**src/rtl/rr_dec_seq.sv**
```systemverilog
// rr_dec_seq
//   Round-robin sequencer for a downstream 2-to-4 decoder. It grants one
//   requesting channel at a time. During a grant it holds E high for DWELL
//   cycles and presents the channel number on A. It then forces at least one
//   E-low cycle before the next grant, so the decoder breaks before it makes.
//
// Parameters
//   DWELL : cycles E stays high per grant, 1..15
//
// Ports
//   clk  : rising-edge clock
//   rst  : synchronous active-high reset
//   req  : per-channel requests, bit n maps to decoder output n
//   A    : registered channel select (decoder A input)
//   E    : registered decoder enable (decoder E input)
//   busy : high whenever the FSM is not in IDLE
//   done : one-cycle pulse in the last E-high cycle of each grant
//
// State table
//   IDLE  | no grant pending, E low, A holds last channel
//   GRANT | E high, counting down the dwell
//   GAP   | mandatory E-low cycle between grants, arbitrates again

module rr_dec_seq #(
  parameter int unsigned DWELL = 4
) (
  input  logic       clk,
  input  logic       rst,
  input  logic [3:0] req,
  output logic [1:0] A,
  output logic       E,
  output logic       busy,
  output logic       done
);

  typedef enum logic [1:0] {
    IDLE  = 2'd0,
    GRANT = 2'd1,
    GAP   = 2'd2
  } state_t;

  localparam logic [3:0] CNT_LOAD = 4'(DWELL - 1);

  state_t     state;
  logic [1:0] ptr;
  logic [3:0] cnt;

  logic [1:0] sel;
  logic [1:0] idx;
  logic       found;
  logic       any_req;

  // Search order is ptr+1, ptr+2, ptr+3 and finally ptr itself. The channel
  // granted last therefore has the lowest priority.
  always_comb begin
    sel   = ptr;
    idx   = ptr;
    found = 1'b0;
    for (int k = 1; k <= 4; k++) begin
      idx = ptr + 2'(k);
      if (!found && req[idx]) begin
        sel   = idx;
        found = 1'b1;
      end
    end
  end

  assign any_req = |req;

  always_ff @(posedge clk) begin
    if (rst) begin
      state <= IDLE;
      A     <= 2'd0;
      E     <= 1'b0;
      busy  <= 1'b0;
      done  <= 1'b0;
      cnt   <= 4'd0;
      ptr   <= 2'd3;
    end else begin
      case (state)
        IDLE: begin
          done <= 1'b0;
          if (any_req) begin
            state <= GRANT;
            A     <= sel;
            ptr   <= sel;
            E     <= 1'b1;
            busy  <= 1'b1;
            cnt   <= CNT_LOAD;
            // When DWELL is 1, the first grant cycle is also the last one.
            done  <= (CNT_LOAD == 4'd0);
          end else begin
            E    <= 1'b0;
            busy <= 1'b0;
          end
        end

        GRANT: begin
          if (cnt == 4'd0) begin
            state <= GAP;
            E     <= 1'b0;
            done  <= 1'b0;
          end else begin
            cnt  <= cnt - 4'd1;
            // done must be high in the cycle where cnt reads 0, so it is
            // set one edge early, while cnt is still 1.
            done <= (cnt == 4'd1);
          end
        end

        GAP: begin
          done <= 1'b0;
          if (any_req) begin
            state <= GRANT;
            A     <= sel;
            ptr   <= sel;
            E     <= 1'b1;
            cnt   <= CNT_LOAD;
            done  <= (CNT_LOAD == 4'd0);
          end else begin
            state <= IDLE;
            E     <= 1'b0;
            busy  <= 1'b0;
          end
        end

        default: begin
          state <= IDLE;
          E     <= 1'b0;
          busy  <= 1'b0;
          done  <= 1'b0;
          cnt   <= 4'd0;
        end
      endcase
    end
  end

endmodule

```
**config.mk**
```make
export PLATFORM = ihp-sg13g2
export DESIGN_NAME = rr_dec_seq
export DESIGN_NICKNAME = d
export VERILOG_FILES = /design/src/rtl/rr_dec_seq.sv
export SDC_FILE = /design/constraint.sdc
export NUM_CORES = 1
export LEC_CHECK = 0
export ABC_AREA = 1
export BUFFER_PORTS_ARGS = -buffer_cell sg13g2_buf_2
export CELL_PAD_IN_SITES_DETAIL_PLACEMENT = 2
export CELL_PAD_IN_SITES_GLOBAL_PLACEMENT = 2
export CORE_MARGIN = 30
export CORE_UTILIZATION = 32
export DETAILED_ROUTE_END_ITERATION = 10
export HOLD_SLACK_MARGIN = 0.15
export MAX_ROUTING_LAYER = Metal4
export PLACE_DENSITY = 0.74
export SETUP_SLACK_MARGIN = 0.4
export SYNTH_ARGS = -nofsm -noshare
export SYNTH_HDL_FRONTEND = slang
export SYNTH_SLANG_ARGS = --single-unit
```
**constraint.sdc**
```tcl
create_clock -name clk -period 1 [get_ports clk]
set_clock_uncertainty 0.05 [all_clocks]
set_input_delay 0.05 -clock clk [delete_from_list [all_inputs] [get_ports clk]]
set_output_delay 0.05 -clock clk [all_outputs]
set_load 0.03 [all_outputs]
```
==> results of run 1 <==
## cells by family after synthesis
kind of cell,count (synthesis),share of synthesized area [%]
compound gates,18,12.27
xor+xnor,2,1.963
simple gates,57,31.29
flops,13,43.07
other cells,1,0.4908
buf+inv,22,10.92
## power groups by stage
stage	registers (mW)	logic (mW)	clock network, mW
4_1_cts	0.848	0.767	0.178
2_1_floorplan	0.875	0.386	0
3_3_place_gp	0.844	0.551	0
6_report	0.858	0.897	0.180
3_5_place_dp	0.849	0.572	0
5_1_grt	0.863	0.981	0.197
## routing by layer
metal / wire [um] / up-vias / GRT usage [%]
Metal1: - / 490 / -
Metal2: 2511 / 452 / 8.863
Metal3: 1990 / 8 / 5.551
Metal4: 62 / 0 / 0
Metal5: 0 / - / -
## registers in the layout (all words and copies together), names as in the netlist
register and flops:
state 2, E 1, A 2, done 1, cnt 4, ptr 2
busy 1
## per-stage QoR
step / area (sq um) / setup TNS [ps] / hold WS (ps) / cells / utilization [%]
after detailed placement: 1736 / -495.6 / 151.0 / 146 / 39.92
after CTS: 2065 / -423.3 / 129.3 / 167 / 47.48
after global routing: 2235 / -1372 / 154.5 / 179 / 51.40
final: 2235 / -911.5 / 154.2 / 179 / 51.40
after floorplan: 1602 / 0 / 109.4 / 125 / -
after global placement: 1736 / -260.4 / 152.3 / 146 / 39.92
## worst max-delay path by stage
stage	to	slack [ps]	cells past startpoint
final	ptr[0]$_SDFFE_PP1P_	-260	9
after global placement	A[0]$_SDFFE_PP0P_	-100	8
after global routing	ptr[0]$_SDFFE_PP1P_	-370	9
after floorplan	A[1]$_SDFFE_PP0P_	50	9
after CTS	A[0]$_SDFFE_PP0P_	-140	8
after detailed placement	A[0]$_SDFFE_PP0P_	-150	8
## layout by cell type (no fill, tap or decap)
cell,instances
inv_2,7
nor4_1,1
nor2_1,6
a22oi_1,1
nand2_2,10
dlygate4sd3_1,1
buf_8,9
dfrbpq_2,9
tiehi,13
a221oi_1,2
nor2b_1,1
xor2_1,1
and3_1,1
dfrbpq_1,4
nand2_1,16
inv_4,1
nand2b_1,1
inv_1,13
nor3_2,2
nor3_1,2
xnor2_1,1
buf_2,12
a21oi_2,3
nor4_2,2
o21ai_1,5
buf_1,33
nor2_2,9
nand3_1,6
a21oi_1,7
## cell type report
| class | count | area (sq um) |
|---|---|---|
| clock buffer | 3 | 27.22 |
| clock inverter | 1 | 5.443 |
| fill | 304 | 2114 |
| inverter | 20 | 127.0 |
| multi-input combinational | 77 | 778.4 |
| sequential | 13 | 653.2 |
| tie | 13 | 94.35 |
| timing repair buffer | 52 | 549.8 |
## worst register-to-register path, stage by stage (launching register included)
cell	delay (ps)
dfrbpq_2	240
buf_8	100
xnor2_1	150
nor2_2	80
nor2_2	110
o21ai_1	80
nand2_1	60
nand3_1	140
buf_1	110
nand2_1	40
## what timing repair did
item                                    CTS  global route
resized for setup                        33            16
hold endpoints to repair                  5             1
setup buffers                            16            12
endpoints found under the setup margin   17            18
pin swaps                                13            12
cloned                                    0             0
==> run_results.csv, run 1 <==
group,metric,value,unit
global_route,antenna_found_initial,0,
synth,ys_seq_elements,13,
synth,avgSynthCellArea,13.09,sq um
setup_path,r2r-start,"ptr[0]$_SDFFE_PP1P_",
placement,dp_slack,-152.1,ps
floorplan,dieArea,16380,sq um
global_route,grt_max_degree,9,
power,clock_power_share,9.3,%
drt,vias,950,
clock_tree,clk_pin_slew,80,ps
setup_path,path_cells,"buf_8 > xnor2_1 > nor2_2 > nor2_2 > o21ai_1 > nand2_1 > nand3_1 > buf_1 > nand2_1",
setup_path,reg2regPathDepth,9,
drt,drc,0,
synth,synthFlopType,"dfrbpq_1",
setup_path,ff2ff_setup_slack,-260,ps
power,pwr-share-comb,46.4,%
clock_tree,htree_levels,1,
clock_tree,clock_latency,180,ps
clock_tree,cts_buffers,3,
setup_path,crit_fanout,6,
timing,timing.final.crit_share,125.7,%
drt,via_per_inst,5.307,
placement,numPortBuffers,10,
power,switching_share,34.63,%
timing,drv_fanout,0,
placement,hpwlAfterDp,2.715,mm
setup_path,end_kind,"flip-flop",
drt,drt_pass1_iterations,4,
floorplan,ios,11,
layout,nNetsFinal,186,
worst_hold_path,hp-class,"input port to flip-flop",
clock_tree,tritoncts,"done",
timing,fin_ws,-257.4,ps
placement,gp_congestion,0.5857,
worst_hold_path,min_to,"A[0]$_SDFFE_PP0P_",
power,ir_drop,5.105,mV
setup_path,cp-start-kind,"flip-flop",
power,power.share.sequential,44.3,%
layout,syn_to_final_growth,51.17,%
layout,drive_gt1_share,35.75,%
setup_path,worstSetupPathType,"flip-flop to flip-flop",
timing,finalCriticalPeriod,1257,ps
floorplan,core_area,4349,sq um
setup_path,crit_family,"simple AND/OR/NAND/NOR gates",
synth,ys_types,22,
worst_hold_path,hp-start,"rst",
run_status,violations,"negative setup slack",
floorplan,n_tap_cell,0,
synth,synthesis.instances,113,
synth,synthTopCellsByCount,"25 x nand2_1, 20 x inv_1, 13 x dfrbpq_1, 13 x nor2_1, 9 x a21oi_1",
clock_tree,cts_root_buf,"buf_2",
setup_path,arrival,1270,ps
power,power,1.936,mW
clock_tree,ctsHoldBuffers,1,
timing,maxSlewHeadroom,87.29,%
synth,yosysSeqAreaShare,43.07,%
synth,yosys.area.top_type,"dfrbpq_1",
timing,rsz0062_at_grt,"true",
synth,yosysWarnings,1,
synth,synth_top_cell_area_share,43.07,%
power,p_leak,139.9,nW
power,p_per_area,865.9,nW/um^2
global_route,grt_pass1_wl,6.364,mm
drt,routed_wl,4.565,mm
global_route,grt-ovfl-total,0,
floorplan,die_h,128.0,um
floorplan,die_x,128.0,um
drt,drt_iter0_markers,30,
power,power.internal,1.265,mW
clock_tree,cts.sinks,13,
power,p_sw,0.6704,mW
setup_path,crit_start,"ptr[0]$_SDFFE_PP1P_",
timing,fmax,0.7953,GHz
synth,synth_area_leaders,"dfrbpq_1 43%, nand2_1 12%, inv_1 7.4%",
floorplan,initial_core_util,34.00,%
synth,synth_most_common_cell,"nand2_1",
drt,ant_nets,0,
setup_path,cp_num_buf_inv,2,
global_route,track_usage,4.870,%
timing,timing.final.max_slew_violations,0,
floorplan,std_cell_rows,17,
clock_tree,cts_buffer_depth,2,
setup_path,r2r_end,"ptr[0]$_SDFFE_PP1P_",
timing,tightest_slew,318.6,ps
run,maxCapViolations,0,
layout,antenna_cells_inserted,0,
setup_path,cp_slowest_stage_delay,240,ps
timing,hold_viol_final,0,
timing,setup-violations-final,4,
synth,netlist_area,1479,sq um
run_status,status,"finished, violations left",
worst_hold_path,min_path_cells,3,
setup_path,slowest_stage,"dfrbpq_2",
setup_path,worst-endpoint-required,1010,ps
drt,wire_per_inst,25.50,um
global_route,first_global_vias,983,
(Power assumes the default switching activity.)
==> run 2, diff against run 1 <==
--- a/config.mk
+++ b/config.mk
@@ -5,7 +5,6 @@
 export SDC_FILE = /design/constraint.sdc
 export NUM_CORES = 1
 export LEC_CHECK = 0
-export ABC_AREA = 1
 export BUFFER_PORTS_ARGS = -buffer_cell sg13g2_buf_2
 export CELL_PAD_IN_SITES_DETAIL_PLACEMENT = 2
 export CELL_PAD_IN_SITES_GLOBAL_PLACEMENT = 2
@@ -14,7 +13,7 @@
 export DETAILED_ROUTE_END_ITERATION = 10
 export HOLD_SLACK_MARGIN = 0.15
 export MAX_ROUTING_LAYER = Metal4
-export PLACE_DENSITY = 0.74
+export PLACE_DENSITY = 0.72
 export SETUP_SLACK_MARGIN = 0.4
 export SYNTH_ARGS = -nofsm -noshare
 export SYNTH_HDL_FRONTEND = slang
==> run_results.csv, run 2 <==
group,metric,value,unit
run_status,status,"finished, violations left",
run_status,violations,"negative hold slack",
floorplan,ios,11,
synth,synth_area_leaders,"dfrbpq_1 49%, a21oi_1 9.1%, nand2_1 6.2%",
floorplan,std_cell_rows,16,
layout,antenna_cells_inserted,0,
clock_tree,clk_pin_slew,90,ps
power,p_per_area,686.0,nW/um^2
clock_tree,cts_buffer_depth,2,
clock_tree,cts_buffers,3,
timing,drv_fanout,0,
drt,via_per_inst,5.519,
drt,drc,0,
timing,finalCriticalPeriod,884.5,ps
clock_tree,tritoncts,"done",
timing,fmax,1.131,GHz
global_route,antenna_found_initial,0,
synth,synthFlopType,"dfrbpq_1",
layout,final_cell_mix,"17 x buf_1, 13 x tiehi, 10 x dfrbpq_2, 10 x buf_2, 9 x a21oi_1",
timing,setup-violations-final,0,
power,ir_drop,11.45,mV
floorplan,n_tap_cell,0,
clock_tree,cts_root_buf,"buf_2",
timing,maxSlewHeadroom,89.81,%
timing,rsz0062_at_grt,"true",
synth,ys_types,24,
global_route,grt_max_degree,9,
setup_path,worstSetupPathType,"flip-flop to flip-flop",
clock_tree,cts.sinks,13,
synth,yosys.area.top_type,"dfrbpq_1",
synth,avgSynthCellArea,15.44,sq um
setup_path,crit_fanout,5,
drt,drt_pass1_iterations,3,
worst_hold_path,hp-class,"input port to flip-flop",
placement,hpwlAfterDp,2.089,mm
power,p_leak,130.3,nW
global_route,grt-ovfl-total,0,
timing,tightest_slew,255.4,ps
drt,ant_nets,0,
floorplan,initial_core_util,33.85,%
setup_path,end_kind,"flip-flop",
placement,numPortBuffers,10,
timing,hold_viol_final,2,
clock_tree,clock_latency,180,ps
global_route,track_usage,3.916,%
synth,ys_seq_elements,13,
placement,gp_congestion,0.5941,
floorplan,core_area,3832,sq um
drt,wire_per_inst,24.44,um
layout,syn_to_final_growth,39.58,%
synth,netlist_area,1297,sq um
floorplan,die_h,123.7,um
layout,top_register,"cnt",
clock_tree,htree_levels,1,
synth,yosysWarnings,1,
layout,nFillCells,273,
synth,synth_top_cell_area_share,49.09,%
layout,drive_gt1_share,32.56,%
timing,holdWs,-17.00,ps
run,maxCapViolations,0,
timing,final.setup.tns,0,ps
placement,dp.cells,107,
timing,timing.final.max_slew_violations,0,
layout,largest_reg_flops,4,
drt,vias,712,
drt,routed_wl,3.153,mm
setup_path,arrival,890,ps
synth,yosysSeqAreaShare,49.09,%
synth,synthTopCellsByCount,"13 x a21oi_1, 13 x dfrbpq_1, 11 x nand2_1",
timing,timing.final.crit_share,88.45,%
synth,synthesis.instances,84,
setup_path,worst-endpoint-required,1000,ps
floorplan,dieArea,15290,sq um
layout,final_cells,129,
layout,layout_commonest_cell,"buf_1",
setup_path,cp-start-kind,"flip-flop",
global_route,grt_pass1_wl,5.025,mm
floorplan,die_x,123.7,um
drt,drt_iter0_markers,18,
global_route,first_global_vias,796,
layout,nNetsFinal,136,
-- run 2: kinds of logic after synthesis --
logic type / after synthesis / share of synthesized area (%)
simple gates: 42 / 30.21
compound gates: 24 / 18.32
other cells: 1 / 0.5595
flops: 13 / 49.09
buf+inv: 4 / 1.818
-- run 2: critical path: stages, from the launching register on --
cell and delay, ps:
dfrbpq_2 230, nor2b_2 160, nand2_2 80, o21ai_1 130
a221oi_1 100
-- run 2: layer usage --
layer,track usage (%),wire [um]
Metal5,-,0
Metal4,0,6
Metal2,7.082,1801
Metal3,4.497,1345
-- run 2: layout make-up --
type                            count  area (sq um)  share of cell area, %
Sequential cell                    13         655.0                  36.17
Multi-Input combinational cell     66         684.0                  37.78
Tie cell                           13         94.35                  5.210
Clock buffer                        3         27.22                  1.503
Clock inverter                      1         5.443                 0.3006
Timing Repair Buffer               30         328.4                  18.14
Inverter                            3         16.33                 0.9018
-- run 2: power by group --
part	internal [mW]	switching, mW
logic	0.137	0.134
clock network	0.0637	0.117
registers	0.755	0.0359
total	0.955	0.287
-- run 2: timing repair --
item                       in CTS  in global routing
setup buffers                  12                  6
setup endpoints to repair      17                 18
resized for setup              13                 12
cloned                          0                  0
hold endpoints to repair       11                  8
pin swaps                       5                  9
-- run 2: path summary, 6_finish.rpt --
| check | start | endpoint | slack, ps | cells past startpoint |
|---|---|---|---|---|
| max | state[0]$_SDFFE_PP0P_ | cnt[1]$_SDFFE_PP0P_ | 120 | 4 |
| min | rst | cnt[2]$_SDFFE_PP0P_ | -20 | 2 |
| max reg2reg | state[0]$_SDFFE_PP0P_ | cnt[1]$_SDFFE_PP0P_ | 120 | 4 |
| min reg2reg | cnt[2]$_SDFFE_PP0P_ | cnt[2]$_SDFFE_PP0P_ | 290 | 2 |
-- run 2: stage by stage --
stage	worst slack [ps]	utilization, %	power [mW]	instance area (sq um)
floorplan	250.0	-	0.9172	1415
global placement	116.0	39.49	0.9808	1513
detailed placement	99.95	39.49	0.9831	1513
CTS	176.0	44.46	1.210	1704
global route	30.21	47.25	1.300	1811
finish	115.5	47.25	1.242	1811
==> run 3, diff against run 2 <==
--- a/config.mk
+++ b/config.mk
@@ -5,6 +5,7 @@
 export SDC_FILE = /design/constraint.sdc
 export NUM_CORES = 1
 export LEC_CHECK = 0
+export ABC_AREA = 1
 export BUFFER_PORTS_ARGS = -buffer_cell sg13g2_buf_2
 export CELL_PAD_IN_SITES_DETAIL_PLACEMENT = 2
 export CELL_PAD_IN_SITES_GLOBAL_PLACEMENT = 2
@@ -13,8 +14,9 @@
 export DETAILED_ROUTE_END_ITERATION = 10
 export HOLD_SLACK_MARGIN = 0.15
 export MAX_ROUTING_LAYER = Metal4
-export PLACE_DENSITY = 0.72
-export SETUP_SLACK_MARGIN = 0.4
+export PLACE_DENSITY = 0.74
+export RECOVER_POWER = 50
+export SETUP_SLACK_MARGIN = 0.5
 export SYNTH_ARGS = -nofsm -noshare
 export SYNTH_HDL_FRONTEND = slang
 export SYNTH_SLANG_ARGS = --single-unit
==> run_results.csv, run 3 (synthesis gave the netlist of run 1 again) <==
group,metric,value,unit
run_status,status,"finished, violations left",
run_status,violations,"negative hold slack, negative setup slack",
layout,layout_commonest_cell,"buf_1",
global_route,grt_max_degree,8,
global_route,grt_pass1_wl,6.350,mm
layout,drive_gt1_share,35.26,%
setup_path,crit_family,"simple AND/OR/NAND/NOR gates",
clock_tree,cts.sinks,13,
timing,fin_ws,-179.8,ps
setup_path,r2r-start,"ptr[0]$_SDFFE_PP1P_",
timing,tightest_slew,183.6,ps
layout,fin_area,2159,sq um
drt,wl_metal4,26,um
setup_path,slowest_stage,"dfrbpq_2",
worst_hold_path,min_path_cells,2,
floorplan,core_area,4349,sq um
floorplan,initial_core_util,34.00,%
setup_path,cp_num_buf_inv,2,
placement,dp.cells,147,
setup_path,cp_slowest_stage_delay,260,ps
drt,routed.top_layer,"Metal4",
timing,maxSlewHeadroom,92.68,%
setup_path,worst-endpoint-required,1010,ps
setup_path,reg2regPathDepth,10,
placement,hpwlAfterDp,2.772,mm
drt,drt_iter0_markers,34,
timing,finalCriticalPeriod,1180,ps
timing,hold_viol_final,3,
clock_tree,clock_latency,180,ps
timing,fmax,0.8476,GHz
placement,postPlaceCellArea,1744,sq um
worst_hold_path,min_to,"A[1]$_SDFFE_PP0P_",
layout,antenna_cells_inserted,0,
drt,ant_nets,0,
floorplan,die_h,128.0,um
placement,numPortBuffers,10,
placement,gp_congestion,0.5808,
timing,holdWs,-22.48,ps
setup_path,ff2ff_setup_slack,-180,ps
floorplan,n_tap_cell,0,
timing,rsz0062_at_grt,"true",
timing,drv_fanout,0,
drt,drt_pass1_iterations,3,
global_route,track_usage,4.818,%
layout,final_cell_mix,"29 x buf_1, 18 x nand2_1, 14 x inv_1",
drt,routed_wl,4.191,mm
setup_path,worstSetupPathType,"flip-flop to flip-flop",
timing,setup-violations-final,7,
setup_path,cp-start-kind,"flip-flop",
drt,via_per_inst,5.249,
placement,dp_slack,-159.0,ps
global_route,first_global_vias,1038,
clock_tree,htree_levels,1,
power,p_per_area,865.4,nW/um^2
floorplan,die_x,128.0,um
clock_tree,cts_buffers,3,
layout,top_register,"cnt",
layout,syn_to_final_growth,46.01,%
layout,nNetsFinal,180,
drt,drc,0,
worst_hold_path,hp-start,"rst",
layout,largest_reg_flops,4,
floorplan,ios,11,
power,ir_drop,8.488,mV
timing,timing.final.crit_share,118.0,%
run,maxCapViolations,0,
setup_path,path_cells,"buf_8 > nand2_1 > nand2_2 > nor2_2 > nor2_2 > buf_1 > nand3_1 > nand3_1 > nand2_2 > a21oi_2",
setup_path,arrival,1190,ps
floorplan,std_cell_rows,17,
global_route,antenna_found_initial,0,
drt,wl_metal3,1.781,mm
global_route,grt-ovfl-total,0,
clock_tree,tritoncts,"done",
setup_path,crit_fanout,6,
power,power,1.869,mW
drt,vias,908,
setup_path,end_kind,"flip-flop",
clock_tree,cts_root_buf,"buf_2",
clock_tree,cts_buffer_depth,2,
clock_tree,clk_pin_slew,80,ps
timing,timing.final.max_slew_violations,0,
layout,final_cells,173,
setup_path,r2r_end,"A[1]$_SDFFE_PP0P_",
power,p_leak,145.5,nW
drt,wire_per_inst,24.23,um
layout,final_util,49.65,%
worst_hold_path,hp-class,"input port to flip-flop",
floorplan,dieArea,16380,sq um
timing,final.setup.tns,-741.2,ps
drt,wl_metal2,2.384,mm
run 3: repair_timing:
action / in CTS / in global routing
cloned: 0 / 0
endpoints found under the hold margin: 7 / 7
setup buffers: 15 / 7
pin swaps: 7 / 9
endpoints found under the setup margin: 18 / 18
resized for setup: 28 / 15
run 3: area by class of cell:
type	instances	area [sq um]
fillers	301	2190
inverters	20	125.2
clock buffers	3	27.22
flip-flops and latches	13	649.6
clock inverters	1	5.443
tie cells	13	94.35
multi-input cells	77	791.1
repair buffers	46	466.3
run 3: how the worst max path moves through the flow:
stage / start / to / slack, ps / cells after the start
finish: ptr[0]$_SDFFE_PP1P_ / A[1]$_SDFFE_PP0P_ / -180 / 10
global route: ptr[0]$_SDFFE_PP1P_ / A[1]$_SDFFE_PP0P_ / -270 / 10
CTS: ptr[0]$_SDFFE_PP1P_ / A[0]$_SDFFE_PP0P_ / -130 / 8
detailed placement: ptr[0]$_SDFFE_PP1P_ / A[0]$_SDFFE_PP0P_ / -160 / 8
global placement: ptr[0]$_SDFFE_PP1P_ / A[1]$_SDFFE_PP0P_ / -120 / 8
floorplan: ptr[0]$_SDFFE_PP1P_ / A[1]$_SDFFE_PP0P_ / 50 / 9
run 3: where the power goes:
| part | internal [mW] | switching [mW] |
|---|---|---|
| combinational | 0.382 | 0.457 |
| sequential | 0.802 | 0.0530 |
| clock | 0.0635 | 0.111 |
| total | 1.25 | 0.621 |
run 3: routing by layer:
| layer | global-route usage (%) | vias up |
|---|---|---|
| Metal1 | - | 478 |
| Metal2 | 8.606 | 428 |
| Metal3 | 5.617 | 2 |
| Metal4 | 0 | 0 |
| Metal5 | - | - |
